### config.mk
export PLATFORM = ihp-sg13g2
export DESIGN_NAME = mem_arbiter
export DESIGN_NICKNAME = d
export VERILOG_FILES = /design/src/rtl/mem_arbiter.sv
export SDC_FILE = /design/constraint.sdc
export NUM_CORES = 1
export LEC_CHECK = 0
export ABC_AREA = 0
export BUFFER_PORTS_ARGS = -buffer_cell sg13g2_buf_1
export CAP_MARGIN = 10
export CORE_MARGIN = 22
export CORE_UTILIZATION = 49
export DETAILED_ROUTE_END_ITERATION = 12
export PLACE_DENSITY = 0.95
export REMOVE_ABC_BUFFERS = 1
export SETUP_SLACK_MARGIN = 0.15
export SYNTH_ARGS = -nofsm -noshare
export SYNTH_HDL_FRONTEND = slang
export SYNTH_SLANG_ARGS = --single-unit
### constraint.sdc
create_clock -name clock -period 2.65 [get_ports clock]
set_input_delay 0.1325 -clock clock [delete_from_list [all_inputs] [get_ports clock]]
set_output_delay 0.1325 -clock clock [all_outputs]
set_load 0.005 [all_outputs]
### src/rtl/mem_arbiter.sv
// Single-port memory arbiter for the 5-stage pipeline: fetch (P1) and load/store (P4) share one
// synchronous memory; read tags route returning m_q data and drive the pipeline stall.
module mem_arbiter #(
    parameter int STARVE_LIMIT = 4
) (
    input  logic        clock,
    input  logic        reset,

    input  logic        if_req,
    input  logic [11:0] if_addr,
    output logic        if_gnt,
    output logic        if_valid,
    output logic [15:0] if_rdata,

    input  logic        d_req,
    input  logic        d_we,
    input  logic [11:0] d_addr,
    input  logic [15:0] d_wdata,
    output logic        d_gnt,
    output logic        d_valid,
    output logic [15:0] d_rdata,

    output logic        stall,

    output logic [11:0] m_addr,
    output logic [15:0] m_data,
    output logic        m_rw,
    input  logic [15:0] m_q
);

    localparam logic [3:0] LIMIT = 4'(STARVE_LIMIT);

    typedef enum logic {
        OWN_IF = 1'b0,
        OWN_D  = 1'b1
    } owner_e;

    typedef struct packed {
        logic   valid;
        owner_e owner;
    } tag_t;

    logic [3:0]  r_starve_cnt;
    logic [11:0] r_m_addr;
    logic [15:0] r_m_data;
    logic        r_m_rw;
    tag_t        r_tag1;
    tag_t        r_tag2;

    logic        w_d_gnt;
    logic        w_if_gnt;
    logic        w_if_denied;
    logic        w_load_pending;
    tag_t        w_tag_in;

    // Data wins unless fetch has been denied STARVE_LIMIT cycles in a row.
    assign w_d_gnt     = d_req & ((r_starve_cnt < LIMIT) | ~if_req);
    assign w_if_gnt    = if_req & ~w_d_gnt;
    assign w_if_denied = if_req & ~w_if_gnt;

    // NOTE: every always_comb output gets a default first so no path leaves it unassigned (no latch).
    always_comb begin
        w_tag_in = '{valid: 1'b0, owner: OWN_IF};
        if (w_d_gnt) begin
            w_tag_in = '{valid: ~d_we, owner: OWN_D};
        end else if (w_if_gnt) begin
            w_tag_in = '{valid: 1'b1, owner: OWN_IF};
        end
    end

    // NOTE: sequential state uses non-blocking assignments so all registers update from pre-edge values.
    always_ff @(posedge clock) begin
        if (!reset) begin
            r_m_addr <= '0;
            r_m_data <= '0;
            r_m_rw   <= 1'b0;
        end else if (w_d_gnt) begin
            r_m_addr <= d_addr;
            r_m_rw   <= d_we;
            if (d_we) begin
                r_m_data <= d_wdata;
            end
        end else if (w_if_gnt) begin
            r_m_addr <= if_addr;
            r_m_rw   <= 1'b0;
        end else begin
            r_m_rw   <= 1'b0;
        end
    end

    always_ff @(posedge clock) begin
        if (!reset) begin
            r_starve_cnt <= '0;
        end else if (!w_if_denied) begin
            r_starve_cnt <= '0;
        end else if (r_starve_cnt < LIMIT) begin
            r_starve_cnt <= r_starve_cnt + 4'd1;
        end
    end

    // Clearing both stages on reset drops any read already in flight.
    always_ff @(posedge clock) begin
        if (!reset) begin
            r_tag1 <= '{valid: 1'b0, owner: OWN_IF};
            r_tag2 <= '{valid: 1'b0, owner: OWN_IF};
        end else begin
            r_tag1 <= w_tag_in;
            r_tag2 <= r_tag1;
        end
    end

    assign w_load_pending = (r_tag1.valid & (r_tag1.owner == OWN_D)) |
                            (r_tag2.valid & (r_tag2.owner == OWN_D));

    assign if_gnt   = w_if_gnt;
    assign d_gnt    = w_d_gnt;
    assign if_valid = r_tag2.valid & (r_tag2.owner == OWN_IF);
    assign d_valid  = r_tag2.valid & (r_tag2.owner == OWN_D);
    assign if_rdata = m_q;
    assign d_rdata  = m_q;
    assign stall    = w_if_denied | (d_req & ~w_d_gnt) | w_load_pending;
    assign m_addr   = r_m_addr;
    assign m_data   = r_m_data;
    assign m_rw     = r_m_rw;

endmodule

After elaboration in Yosys (flattened, before gate mapping):

Cells that the tools add are included.

* reduce and logical (&&, ||, !) cells: 4
* add/sub/neg operators: 1
* bitwise logic cells: 16
* muxes and demuxes: 4
* magnitude comparators: 1

Operator list (number)
* 12-bit 2-to-1 mux: 2
* 1-bit AND: 7
* 2-bit AND reduction: 3
* 1-bit NOT: 5
* 4-bit by 1-bit adder with 4-bit output, second input constant: 1
* 4-bit by 3-bit less-than comparator with 1-bit output, second input constant: 1
* 2-bit 2-to-1 mux: 2
* 1-bit bitwise OR: 4
* 2-bit nonzero test: 1

* logic and storage cells: 34
* input port bits: 61
* flip-flop bits (word level): 37

Depth between registers and ports, before layout:

Gate-level depths: netlist of the first run.

* depth in word-level cells: 9
* gate-level depth with buffers: 5
* mapped depth without buffers: 3

Worst setup path before layout of the first run:

No wires, ideal clock.

* kind: register to register
* start point: register r_starve_cnt[2]
* end point: register r_m_data[10] (netlist: m_data[10])
* data required time: 2528 ps
* library setup time: 122 ps
* cell stages (with the launch flop): 6
* period minus slack after synthesis: 993 ps
* slack: 1657 ps
* buffers on the path: 2
* arrival time: 871 ps
* cells stage by stage: dfrbpq_1 -> o21ai_1 -> and3_1 -> buf_8 -> buf_8 -> mux2_1

* longest elaborated chain between the ends: 4

RTL lines
* start: declaration: RTL line 43 `logic [3:0] r_starve_cnt;`
* start signal: assignment: RTL line 97 `r_starve_cnt <= r_starve_cnt + 4'd1;`
* 4-bit by 3-bit less-than comparator with 1-bit output: RTL line 57 `assign w_d_gnt = d_req & ((r_starve_cnt < LIMIT) | ~if_req);`
* 1-bit bitwise OR: RTL line 57
* 1-bit AND: RTL line 57
* 2-bit AND reduction (no line)
* end signal: assignment: RTL line 81 `r_m_data <= d_wdata;`
* end: declaration: RTL line 45 `logic [15:0] r_m_data;`

Every way passes these cells.
A chain may end at the register's enable or synchronous reset.

Final worst setup path of the first run:

* start point: register r_starve_cnt[2]
* end point: register r_m_data[5] (netlist: m_data[5])

The elaborated chain is that of the path after synthesis.

==> flow_summary.toml, run 1 <==
[timing]
post-route-period-util_pct = 60.5
maxSlewViolCount = 0
tightest_slew_ps = 357
fmax_mhz = 624
rsz0062_at_grt = "no"
finClkSkew_ps = 4.29
hold_viol = 0
fin_crit_ps = 1600
fanout_violations = 0
fin_setup_tns_ps = 0
slew_headroom_pct = 85.8
fin_hold_ws_ps = 82.8
setup-violations-final = 0

[global_routing]
grt_pass1_wl_um = 12200
track_usage_pct = 6.66
antenna_found_initial = 0
overflow = 0
grt_max_degree = 9
grt_pass1_vias = 1709

[logic_synthesis]
synth_common_cells = "buf_1 (46), and2_1 (39), dfrbpq_1 (37)"
ys_ff_latch = 37
synth_most_common_cell = "buf_1"
ys.warnings.count = 1
syn_area_per_cell_um2 = 16.3
yosysTopAreaCellShare_pct = 50.0
synth_ff_type = "dfrbpq_1"
synth-seq-area-share_pct = 50.0
syn-cell-area_mm2 = 0.00363
synth_cell_types = 19
synth_cells = 223
yosys-top-cells-area = "dfrbpq_1 (50%), and2_1 (9.8%), buf_1 (9.2%), nand3_1 (9.0%), mux2_1 (8.0%)"
synth_area_leader_cell = "dfrbpq_1"

[cts]
hold_buffers = 0
clk_pin_slew_ps = 40
cts_sinks = 37
ctsHtreeMaxLevel = 3
cts_buffers = 9
cts_buffer_depth = 2
postCtsResizedCells = 0
postCtsSetupBuffers = 0
insertion_delay_ps = 220
cts_tree = "done"
root_buffer = "buf_4"

[pwr]
irDropWorstVdd_uv = 2710
powerDensity_mw_per_mm2 = 265
p_leak_nw = 190

[die]
rows = 22
die_h_um = 130
ioPinCount = 127
initial_core_util_pct = 50.7
fp.coreArea_mm2 = 0.00715
die_w_um = 130
die-area_mm2 = 0.0169
taps = 0

[place]
place_area_mm2 = 0.00420
io_buffers = 78
gp_congestion = 0.562
place_inst = 307
dp_hpwl_um = 6960

[min_path]
hold_end = "m_addr[5]"
whs_path_depth = 3
holdCritStartpoint = "d_addr[5]"
min-delay-path-class = "in -> reg"

[final_layout]
final_cell_area_mm2 = 0.00435
final_cells = 319
utilization_pct = 60.9
nFillCells = 406
area_delta_synth_final_pct = 20.0
nets = 379
antenna_cells = 0
drive_above_1_share_pct = 2.82

[detailed_routing]
postRouteAntennaNets = 0
wl_per_cell_um = 25.8
drtIter0Drc = 64
via_per_inst = 5.22
drt_wl_total_um = 8220
vias = 1664
drc = 0
drtPass1Iterations = 4

[worst_setup_path]
critPathKind = "reg -> reg"
r2r_end = "m_data[5]"
crit_fanout = 8
startpoint = "r_starve_cnt[2]"
crit_path_end_kind = "register"
worstPathRequired_ps = 2760
rr_startpoint = "r_starve_cnt[2]"
worstPathArrival_ps = 1710
r2r_slack_ps = 1050
start_kind = "register"
rr_worst_depth = 5

[run_status]
status = "finished clean"

[flow_run]
cap_violations = 0
## layer usage
layer   track usage, %  routed length (µm)  vias up  part of all wire [%]
Metal1               -                   -      899                     -
Metal2            15.6                4080      742                    50
Metal3            11.5                4020       23                    49
Metal4               0                 120        0                   1.5
Metal5               0                   0        -                     0
## how the worst max path moves through the flow
stage,slack [ps],cells after the start,to
floorplan,1270,3,m_data[0]
global placement,1180,5,m_data[1]
detailed placement,1070,5,m_data[5]
CTS,1060,5,m_data[5]
global route,980,5,m_data[0]
finish,1050,5,m_data[5]
## cells in the final DEF, fill, tap and decap left out
| cell type | netlist | routed |
|---|---|---|
| buf_1 | 46 | 96 |
| and2_1 | 39 | 39 |
| dfrbpq_1 | 37 | 37 |
| tiehi | 1 | 37 |
| nand3_1 | 36 | 36 |
| mux2_1 | 16 | 16 |
| o21ai_1 | 14 | 14 |
| and3_1 | 13 | 13 |
| buf_4 | 0 | 9 |
| inv_1 | 2 | 5 |
| nor2b_1 | 3 | 3 |
| a21oi_1 | 3 | 3 |
| nor2_1 | 3 | 3 |
| nand2_1 | 2 | 2 |
| or3_1 | 2 | 2 |
| or2_1 | 1 | 1 |
| nand2b_1 | 1 | 1 |
| nor3_1 | 1 | 1 |
| tielo | 1 | 1 |
## worst max-delay path: stages, from the launching register on
cell      delay (ps)
dfrbpq_1         210
o21ai_1          310
and3_1           300
buf_1            210
buf_1            240
mux2_1           210
## final cells by class
cell class | instances | area (µm²) | area share, %
sequential | 37 | 1810 | 41.7
timing repair buffer | 96 | 697 | 16.0
clock buffer | 9 | 131 | 3.00
tie | 38 | 276 | 6.34
inverter | 2 | 10.9 | 0.250
clock inverter | 3 | 16.3 | 0.375
multi-input combinational | 134 | 1410 | 32.3
## registers in the layout (all words and copies together), names as in the netlist
register,count
m_data,16
m_addr,12
r_starve_cnt,4
r_tag1,2
r_tag2,2
m_rw,1
## power breakdown
part	internal, W	total (W)	switching [W]
logic	0.0000477	0.000102	0.0000546
registers	0.000789	0.000798	0.00000867
clock network	0.000128	0.000251	0.000124
total	0.000964	0.00115	0.000187
## per-stage QoR
step / power (W) / setup slack (ps)
floorplan: 0.000852 / 1270
global placement: 0.000904 / 1180
detailed placement: 0.000908 / 1070
CTS: 0.00116 / 1060
global route: 0.00120 / 978
finish: 0.00115 / 1050
## logic make-up (layout without fill, tap and decap cells)
| family | after synthesis | count (layout) | share of synthesized area [%] |
|---|---|---|---|
| buf+inv | 50 | 110 | 10.8 |
| compound gates | 17 | 17 | 4.25 |
| flops | 37 | 37 | 50.0 |
| mux | 16 | 16 | 8.01 |
| other cells | 2 | 38 | 0.400 |
| simple gates | 101 | 101 | 26.5 |
(Power assumes the default switching activity.)
==> inputs of run 2 (changes only) <==
--- a/config.mk
+++ b/config.mk
@@ -9,9 +9,9 @@
 export BUFFER_PORTS_ARGS = -buffer_cell sg13g2_buf_1
 export CAP_MARGIN = 10
 export CORE_MARGIN = 22
-export CORE_UTILIZATION = 49
+export CORE_UTILIZATION = 41
 export DETAILED_ROUTE_END_ITERATION = 12
-export PLACE_DENSITY = 0.95
+export PLACE_DENSITY = 0.86
 export REMOVE_ABC_BUFFERS = 1
 export SETUP_SLACK_MARGIN = 0.15
 export SYNTH_ARGS = -nofsm -noshare
==> constraint.sdc (replaced) <==
create_clock -name clock -period 1.41 [get_ports clock]
set_input_delay 0.0705 -clock clock [delete_from_list [all_inputs] [get_ports clock]]
set_output_delay 0.0705 -clock clock [all_outputs]
set_load 0.005 [all_outputs]
==> flow_summary.toml, run 2 (synthesized netlist as in run 1, its figures left out) <==
[run_status]
status = "finished clean"

[pwr]
finalPower_w = 0.00218
swShare_pct = 16.7
p_clk_share_pct = 22.0
seqPwrFrac_pct = 68.9
intPower_w = 0.00181
powerDensity_mw_per_mm2 = 499
power_switching_w = 0.000365
irDropWorstVdd_uv = 7290
power_frac_comb_pct = 9.1
p_leak_nw = 272

[cts]
clk_pin_slew_ps = 40
ctsHtreeMaxLevel = 3
postCtsSetupBuffers = 0
cts_buffer_depth = 2
root_buffer = "buf_4"
postCtsResizedCells = 0
insertion_delay_ps = 230
hold_buffers = 0
cts_sinks = 37
cts_buffers = 9
cts_tree = "done"

[detailed_routing]
drt_wl_total_um = 8740
via_per_inst = 5.25
drc = 0
vias = 1685
postRouteAntennaNets = 0
drtPass1Iterations = 4
wl_per_cell_um = 27.2
drtIter0Drc = 64

[global_routing]
antenna_found_initial = 0
grt_pass1_wl_um = 13000
grt_max_degree = 9
track_usage_pct = 6.36
overflow = 0
grt_pass1_vias = 1849

[timing]
fanout_violations = 0
post-route-period-util_pct = 82.5
tightest_slew_ps = 226
hold_viol = 0
finClkSkew_ps = 3.17
rsz0062_at_grt = "no"
fmax_mhz = 860
fin_setup_tns_ps = 0
fin_crit_ps = 1160
setup-violations-final = 0
slew_headroom_pct = 91.0
maxSlewViolCount = 0

[worst_setup_path]
r2r_end = "m_data[0]"
rr_worst_depth = 4
worstPathRequired_ps = 1520
r2r_slack_ps = 250
start_kind = "register"
worstPathArrival_ps = 1270
rr_startpoint = "r_starve_cnt[2]"
critPathKind = "reg -> reg"
crit_path_end_kind = "register"
crit_fanout = 8

[die]
taps = 0
initial_core_util_pct = 42.7
die_w_um = 138
rows = 24
ioPinCount = 127
die-area_mm2 = 0.0191
fp.coreArea_mm2 = 0.00849
die_h_um = 138

[final_layout]
largest_register_ffs = 16
area_delta_synth_final_pct = 20.4
layout_commonest_cell = "buf_1"
antenna_cells = 0
drive_above_1_share_pct = 2.80
utilization_pct = 51.4
nets = 381
layout_common_cells = "buf_1 (98), and2_1 (39), dfrbpq_1 (37), tiehi (37), nand3_1 (36)"
nFillCells = 507

[place]
dp_hpwl_um = 7210
gp_congestion = 0.572
io_buffers = 78

[flow_run]
cap_violations = 0

[min_path]
whs_path_depth = 3
hold_end = "m_addr[6]"
holdCritStartpoint = "d_addr[6]"
min-delay-path-class = "in -> reg"
[run 2: cell count changes in the layout (fill, tap and decap cells not counted), sizes merged]
| cell | delta |
|---|---|
| buf | +2 |
[run 2: per-stage QoR]
stage | hold WS, ps | setup slack, ps | instance area, µm² | instances
finish | 23.0 | 247 | 4360 | 321
global route | 14.8 | 180 | 4360 | 321
CTS | 15.2 | 249 | 4360 | 321
detailed placement | 141 | 259 | 4220 | 309
global placement | 141 | 326 | 4220 | 309
floorplan | 141 | 34.0 | 3510 | 211
[run 2: worst max-delay path, cell delays in order (launching register included)]
cell and delay [ps]:
dfrbpq_1 210, o21ai_1 120, and3_1 250, buf_1 250, mux2_1 210
[run 2: per-layer routing]
layer / track usage (%) / wire [µm]
Metal5: 0 / 0
Metal4: 0 / 93
Metal3: 11.0 / 4320
Metal2: 14.9 / 4330
[run 2: power by group through the flow]
stage / sequential (W) / clock, W / combinational [W]
6_report: 0.00150 / 0.000480 / 0.000197
5_1_grt: 0.00150 / 0.000538 / 0.000220
4_1_cts: 0.00150 / 0.000493 / 0.000198
3_5_place_dp: 0.00152 / 0 / 0.000197
3_3_place_gp: 0.00151 / 0 / 0.000191
2_1_floorplan: 0.00151 / 0 / 0.0000882
[run 2: how the worst max path moves through the flow]
stage	endpoint	from
floorplan	m_data[0]	r_starve_cnt[2]
global placement	m_data[12]	r_starve_cnt[2]
detailed placement	m_data[0]	r_starve_cnt[2]
CTS	m_data[0]	r_starve_cnt[2]
global route	m_data[6]	r_starve_cnt[2]
finish	m_data[0]	r_starve_cnt[2]
[run 2: final cells by class]
class                           count  area (µm²)  share of cell area (%)
Clock inverter                      3        16.3                   0.374
Timing Repair Buffer               98         711                    16.3
Tie cell                           38         276                    6.32
Clock buffer                        9         131                    2.99
Sequential cell                    37        1810                    41.5
Multi-Input combinational cell    134        1410                    32.2
Inverter                            2        10.9                   0.249
==> inputs of run 3 (changes only) <==
--- a/config.mk
+++ b/config.mk
@@ -5,13 +5,13 @@
 export SDC_FILE = /design/constraint.sdc
 export NUM_CORES = 1
 export LEC_CHECK = 0
-export ABC_AREA = 0
+export ABC_AREA = 1
 export BUFFER_PORTS_ARGS = -buffer_cell sg13g2_buf_1
 export CAP_MARGIN = 10
 export CORE_MARGIN = 22
-export CORE_UTILIZATION = 41
+export CORE_UTILIZATION = 42
 export DETAILED_ROUTE_END_ITERATION = 12
-export PLACE_DENSITY = 0.86
+export PLACE_DENSITY = 0.87
 export REMOVE_ABC_BUFFERS = 1
 export SETUP_SLACK_MARGIN = 0.15
 export SYNTH_ARGS = -nofsm -noshare
==> constraint.sdc (replaced) <==
create_clock -name clock -period 1.01 [get_ports clock]
set_input_delay 0.0505 -clock clock [delete_from_list [all_inputs] [get_ports clock]]
set_output_delay 0.0505 -clock clock [all_outputs]
set_load 0.005 [all_outputs]
==> flow_summary.toml, run 3 <==
[pwr]
irDropWorstVdd_uv = 4100
seqPwrFrac_pct = 67.6
power_switching_w = 0.000547
p_leak_nw = 259
swShare_pct = 17.5
p_clk_share_pct = 20.8
intPower_w = 0.00258
power_frac_comb_pct = 11.7
finalPower_w = 0.00313
powerDensity_mw_per_mm2 = 656

[die]
initial_core_util_pct = 44.0
ioPinCount = 127
die_w_um = 139
rows = 24
taps = 0
fp.coreArea_mm2 = 0.00858
die_h_um = 139
die-area_mm2 = 0.0193

[logic_synthesis]
synth_ff_type = "dfrbpq_1"
synth_cell_types = 20
synth-seq-area-share_pct = 48.0
syn-cell-area_mm2 = 0.00378
yosys-top-cells-area = "dfrbpq_1 (48%), nand2_1 (11%), nand3_1 (10%), buf_1 (7.1%), nor2_1 (7.1%)"
synth_cells = 286
synth_area_leader_cell = "dfrbpq_1"
yosysTopAreaCellShare_pct = 48.0
synth_most_common_cell = "nand2_1"
ys.warnings.count = 1
syn_area_per_cell_um2 = 13.2
synth_common_cells = "nand2_1 (59), inv_1 (48), nand3_1 (42)"
ys_ff_latch = 37

[worst_setup_path]
cp_slowest_cell = "dfrbpq_2"
crit_buf_inv = 2
crit_path_end_kind = "primary output"
cp_top_family = "simple AND/OR/NAND/NOR gates"
start_kind = "register"
path_common_cell = "nor2_2"
worstPathArrival_ps = 870
max_stage_delay_ps = 200
timing.critical_path.cells = "nor2_2, nor2_2, nor2b_2, buf_2, buf_1"
critPathKind = "reg -> out"
crit_fanout = 6
worstPathRequired_ps = 960

[detailed_routing]
via_per_inst = 4.75
drtIter0Drc = 108
drtPass1Iterations = 4
drc = 0
postRouteAntennaNets = 0
drt_wl_total_um = 8850
wl_per_cell_um = 22.2
vias = 1890

[cts]
cts_buffers = 9
clk_pin_slew_ps = 40
ctsHtreeMaxLevel = 3
cts_sinks = 37
insertion_delay_ps = 220
cts_buffer_depth = 2
root_buffer = "buf_4"
cts_tree = "done"
hold_buffers = 0

[final_layout]
largest_register_ffs = 16
drive_above_1_share_pct = 17.8
final_cells = 398
regArea_mm2 = 0.00182
nFillCells = 497
area_delta_synth_final_pct = 26.5
nets = 458
final_cell_area_mm2 = 0.00478
multi_input_area_mm2 = 0.00134
layout_common_cells = "buf_1 (91), nand2_1 (54), inv_1 (50)"
antenna_cells = 0
layout_commonest_cell = "buf_1"

[global_routing]
grt_pass1_vias = 1821
grt_pass1_wl_um = 12700
grt_max_degree = 9
overflow = 0
track_usage_pct = 6.12
antenna_found_initial = 0

[timing]
post-route-period-util_pct = 90.7
rsz0062_at_grt = "yes"
maxSlewViolCount = 0
tightest_slew_ps = 202
timing.final.ws_setup_ps = 94.3
slew_headroom_pct = 92.0
finClkSkew_ps = 3.01
fin_setup_tns_ps = 0
fmax_mhz = 1090
setup-violations-final = 0
hold_viol = 0
fin_crit_ps = 916
fanout_violations = 0

[place]
gp_congestion = 0.506
pre_cts_ws_ps = 61.7
io_buffers = 78
dp_hpwl_um = 7080
place_inst = 372
place_area_mm2 = 0.00431

[run_status]
status = "finished clean"

[min_path]
min-delay-path-class = "in -> reg"

[flow_run]
cap_violations = 0
[run 3: cell types whose count changed after synthesis, sizes merged, moves of 6 or more]
cell   before  now
and2       39    1
nor2        3   38
and3       13    0
nand2       2   61
nand3      36   42
mux2       16    0
inv         2   50
o21ai      14    0
[run 3: metrics by stage]
stage | hold slack, ps | utilization [%]
floorplan | 101 | -
global placement | 101 | 50.2
detailed placement | 101 | 50.2
CTS | 47.4 | 53.1
global route | 79.1 | 55.7
finish | 75.5 | 55.7
[run 3: worst min-delay path, cell delays in order]
cell	delay, ps
buf_1	50
inv_1	30
nand2_1	50
nand3_1	40
nand2_1	40
[run 3: layout make-up]
class | count | area share [%]
Sequential cell | 37 | 38.0
Clock buffer | 9 | 2.74
Inverter | 50 | 5.89
Clock inverter | 3 | 0.342
Multi-Input combinational cell | 151 | 28.0
Tie cell | 38 | 5.78
Timing Repair Buffer | 110 | 19.2
[run 3: layer usage]
| layer | wire, µm | global-route usage, % | part of all wire [%] |
|---|---|---|---|
| Metal4 | 262 | 0.315 | 3.0 |
| Metal5 | 0 | 0 | 0 |
| Metal2 | 5670 | 18.0 | 64 |
| Metal3 | 2920 | 7.59 | 33 |
[run 3: timing repair]
action / 4_1_cts / 5_1_grt
resized for setup: 12 / 43
setup buffers: 8 / 6
pin swaps: 5 / 21
endpoints found under the setup margin: 27 / 35
[run 3: path summary, 6_finish.rpt]
check	from	to	slack (ps)	cells past startpoint
hold / removal	if_addr[8]	m_addr[8]	80	5
setup / recovery	r_starve_cnt[2]	d_gnt	90	5
setup reg to reg	r_starve_cnt[3]	m_data[3]	100	8
hold reg to reg	r_tag1[1]	r_tag2[1]	260	2
[run 3: cell families (layout without fill, tap and decap cells)]
family                 count (synthesis)  after routing  synth area share, %
AO/OA/AOI/OAI                          2              2                0.625
buffers and inverters                 96            172                 19.1
flip-flops                            37             37                 48.0
other                                  2             38                0.384
AND/OR/NAND/NOR                      149            149                 31.9
[run 3: power groups by stage]
| stage | clock [W] | combinational [W] | sequential (W) |
|---|---|---|---|
| floorplan | 0 | 0.000139 | 0.00213 |
| global placement | 0 | 0.000295 | 0.00213 |
| detailed placement | 0 | 0.000305 | 0.00213 |
| CTS | 0.000674 | 0.000322 | 0.00211 |
| global route | 0.000722 | 0.000411 | 0.00212 |
| finish | 0.000650 | 0.000365 | 0.00212 |
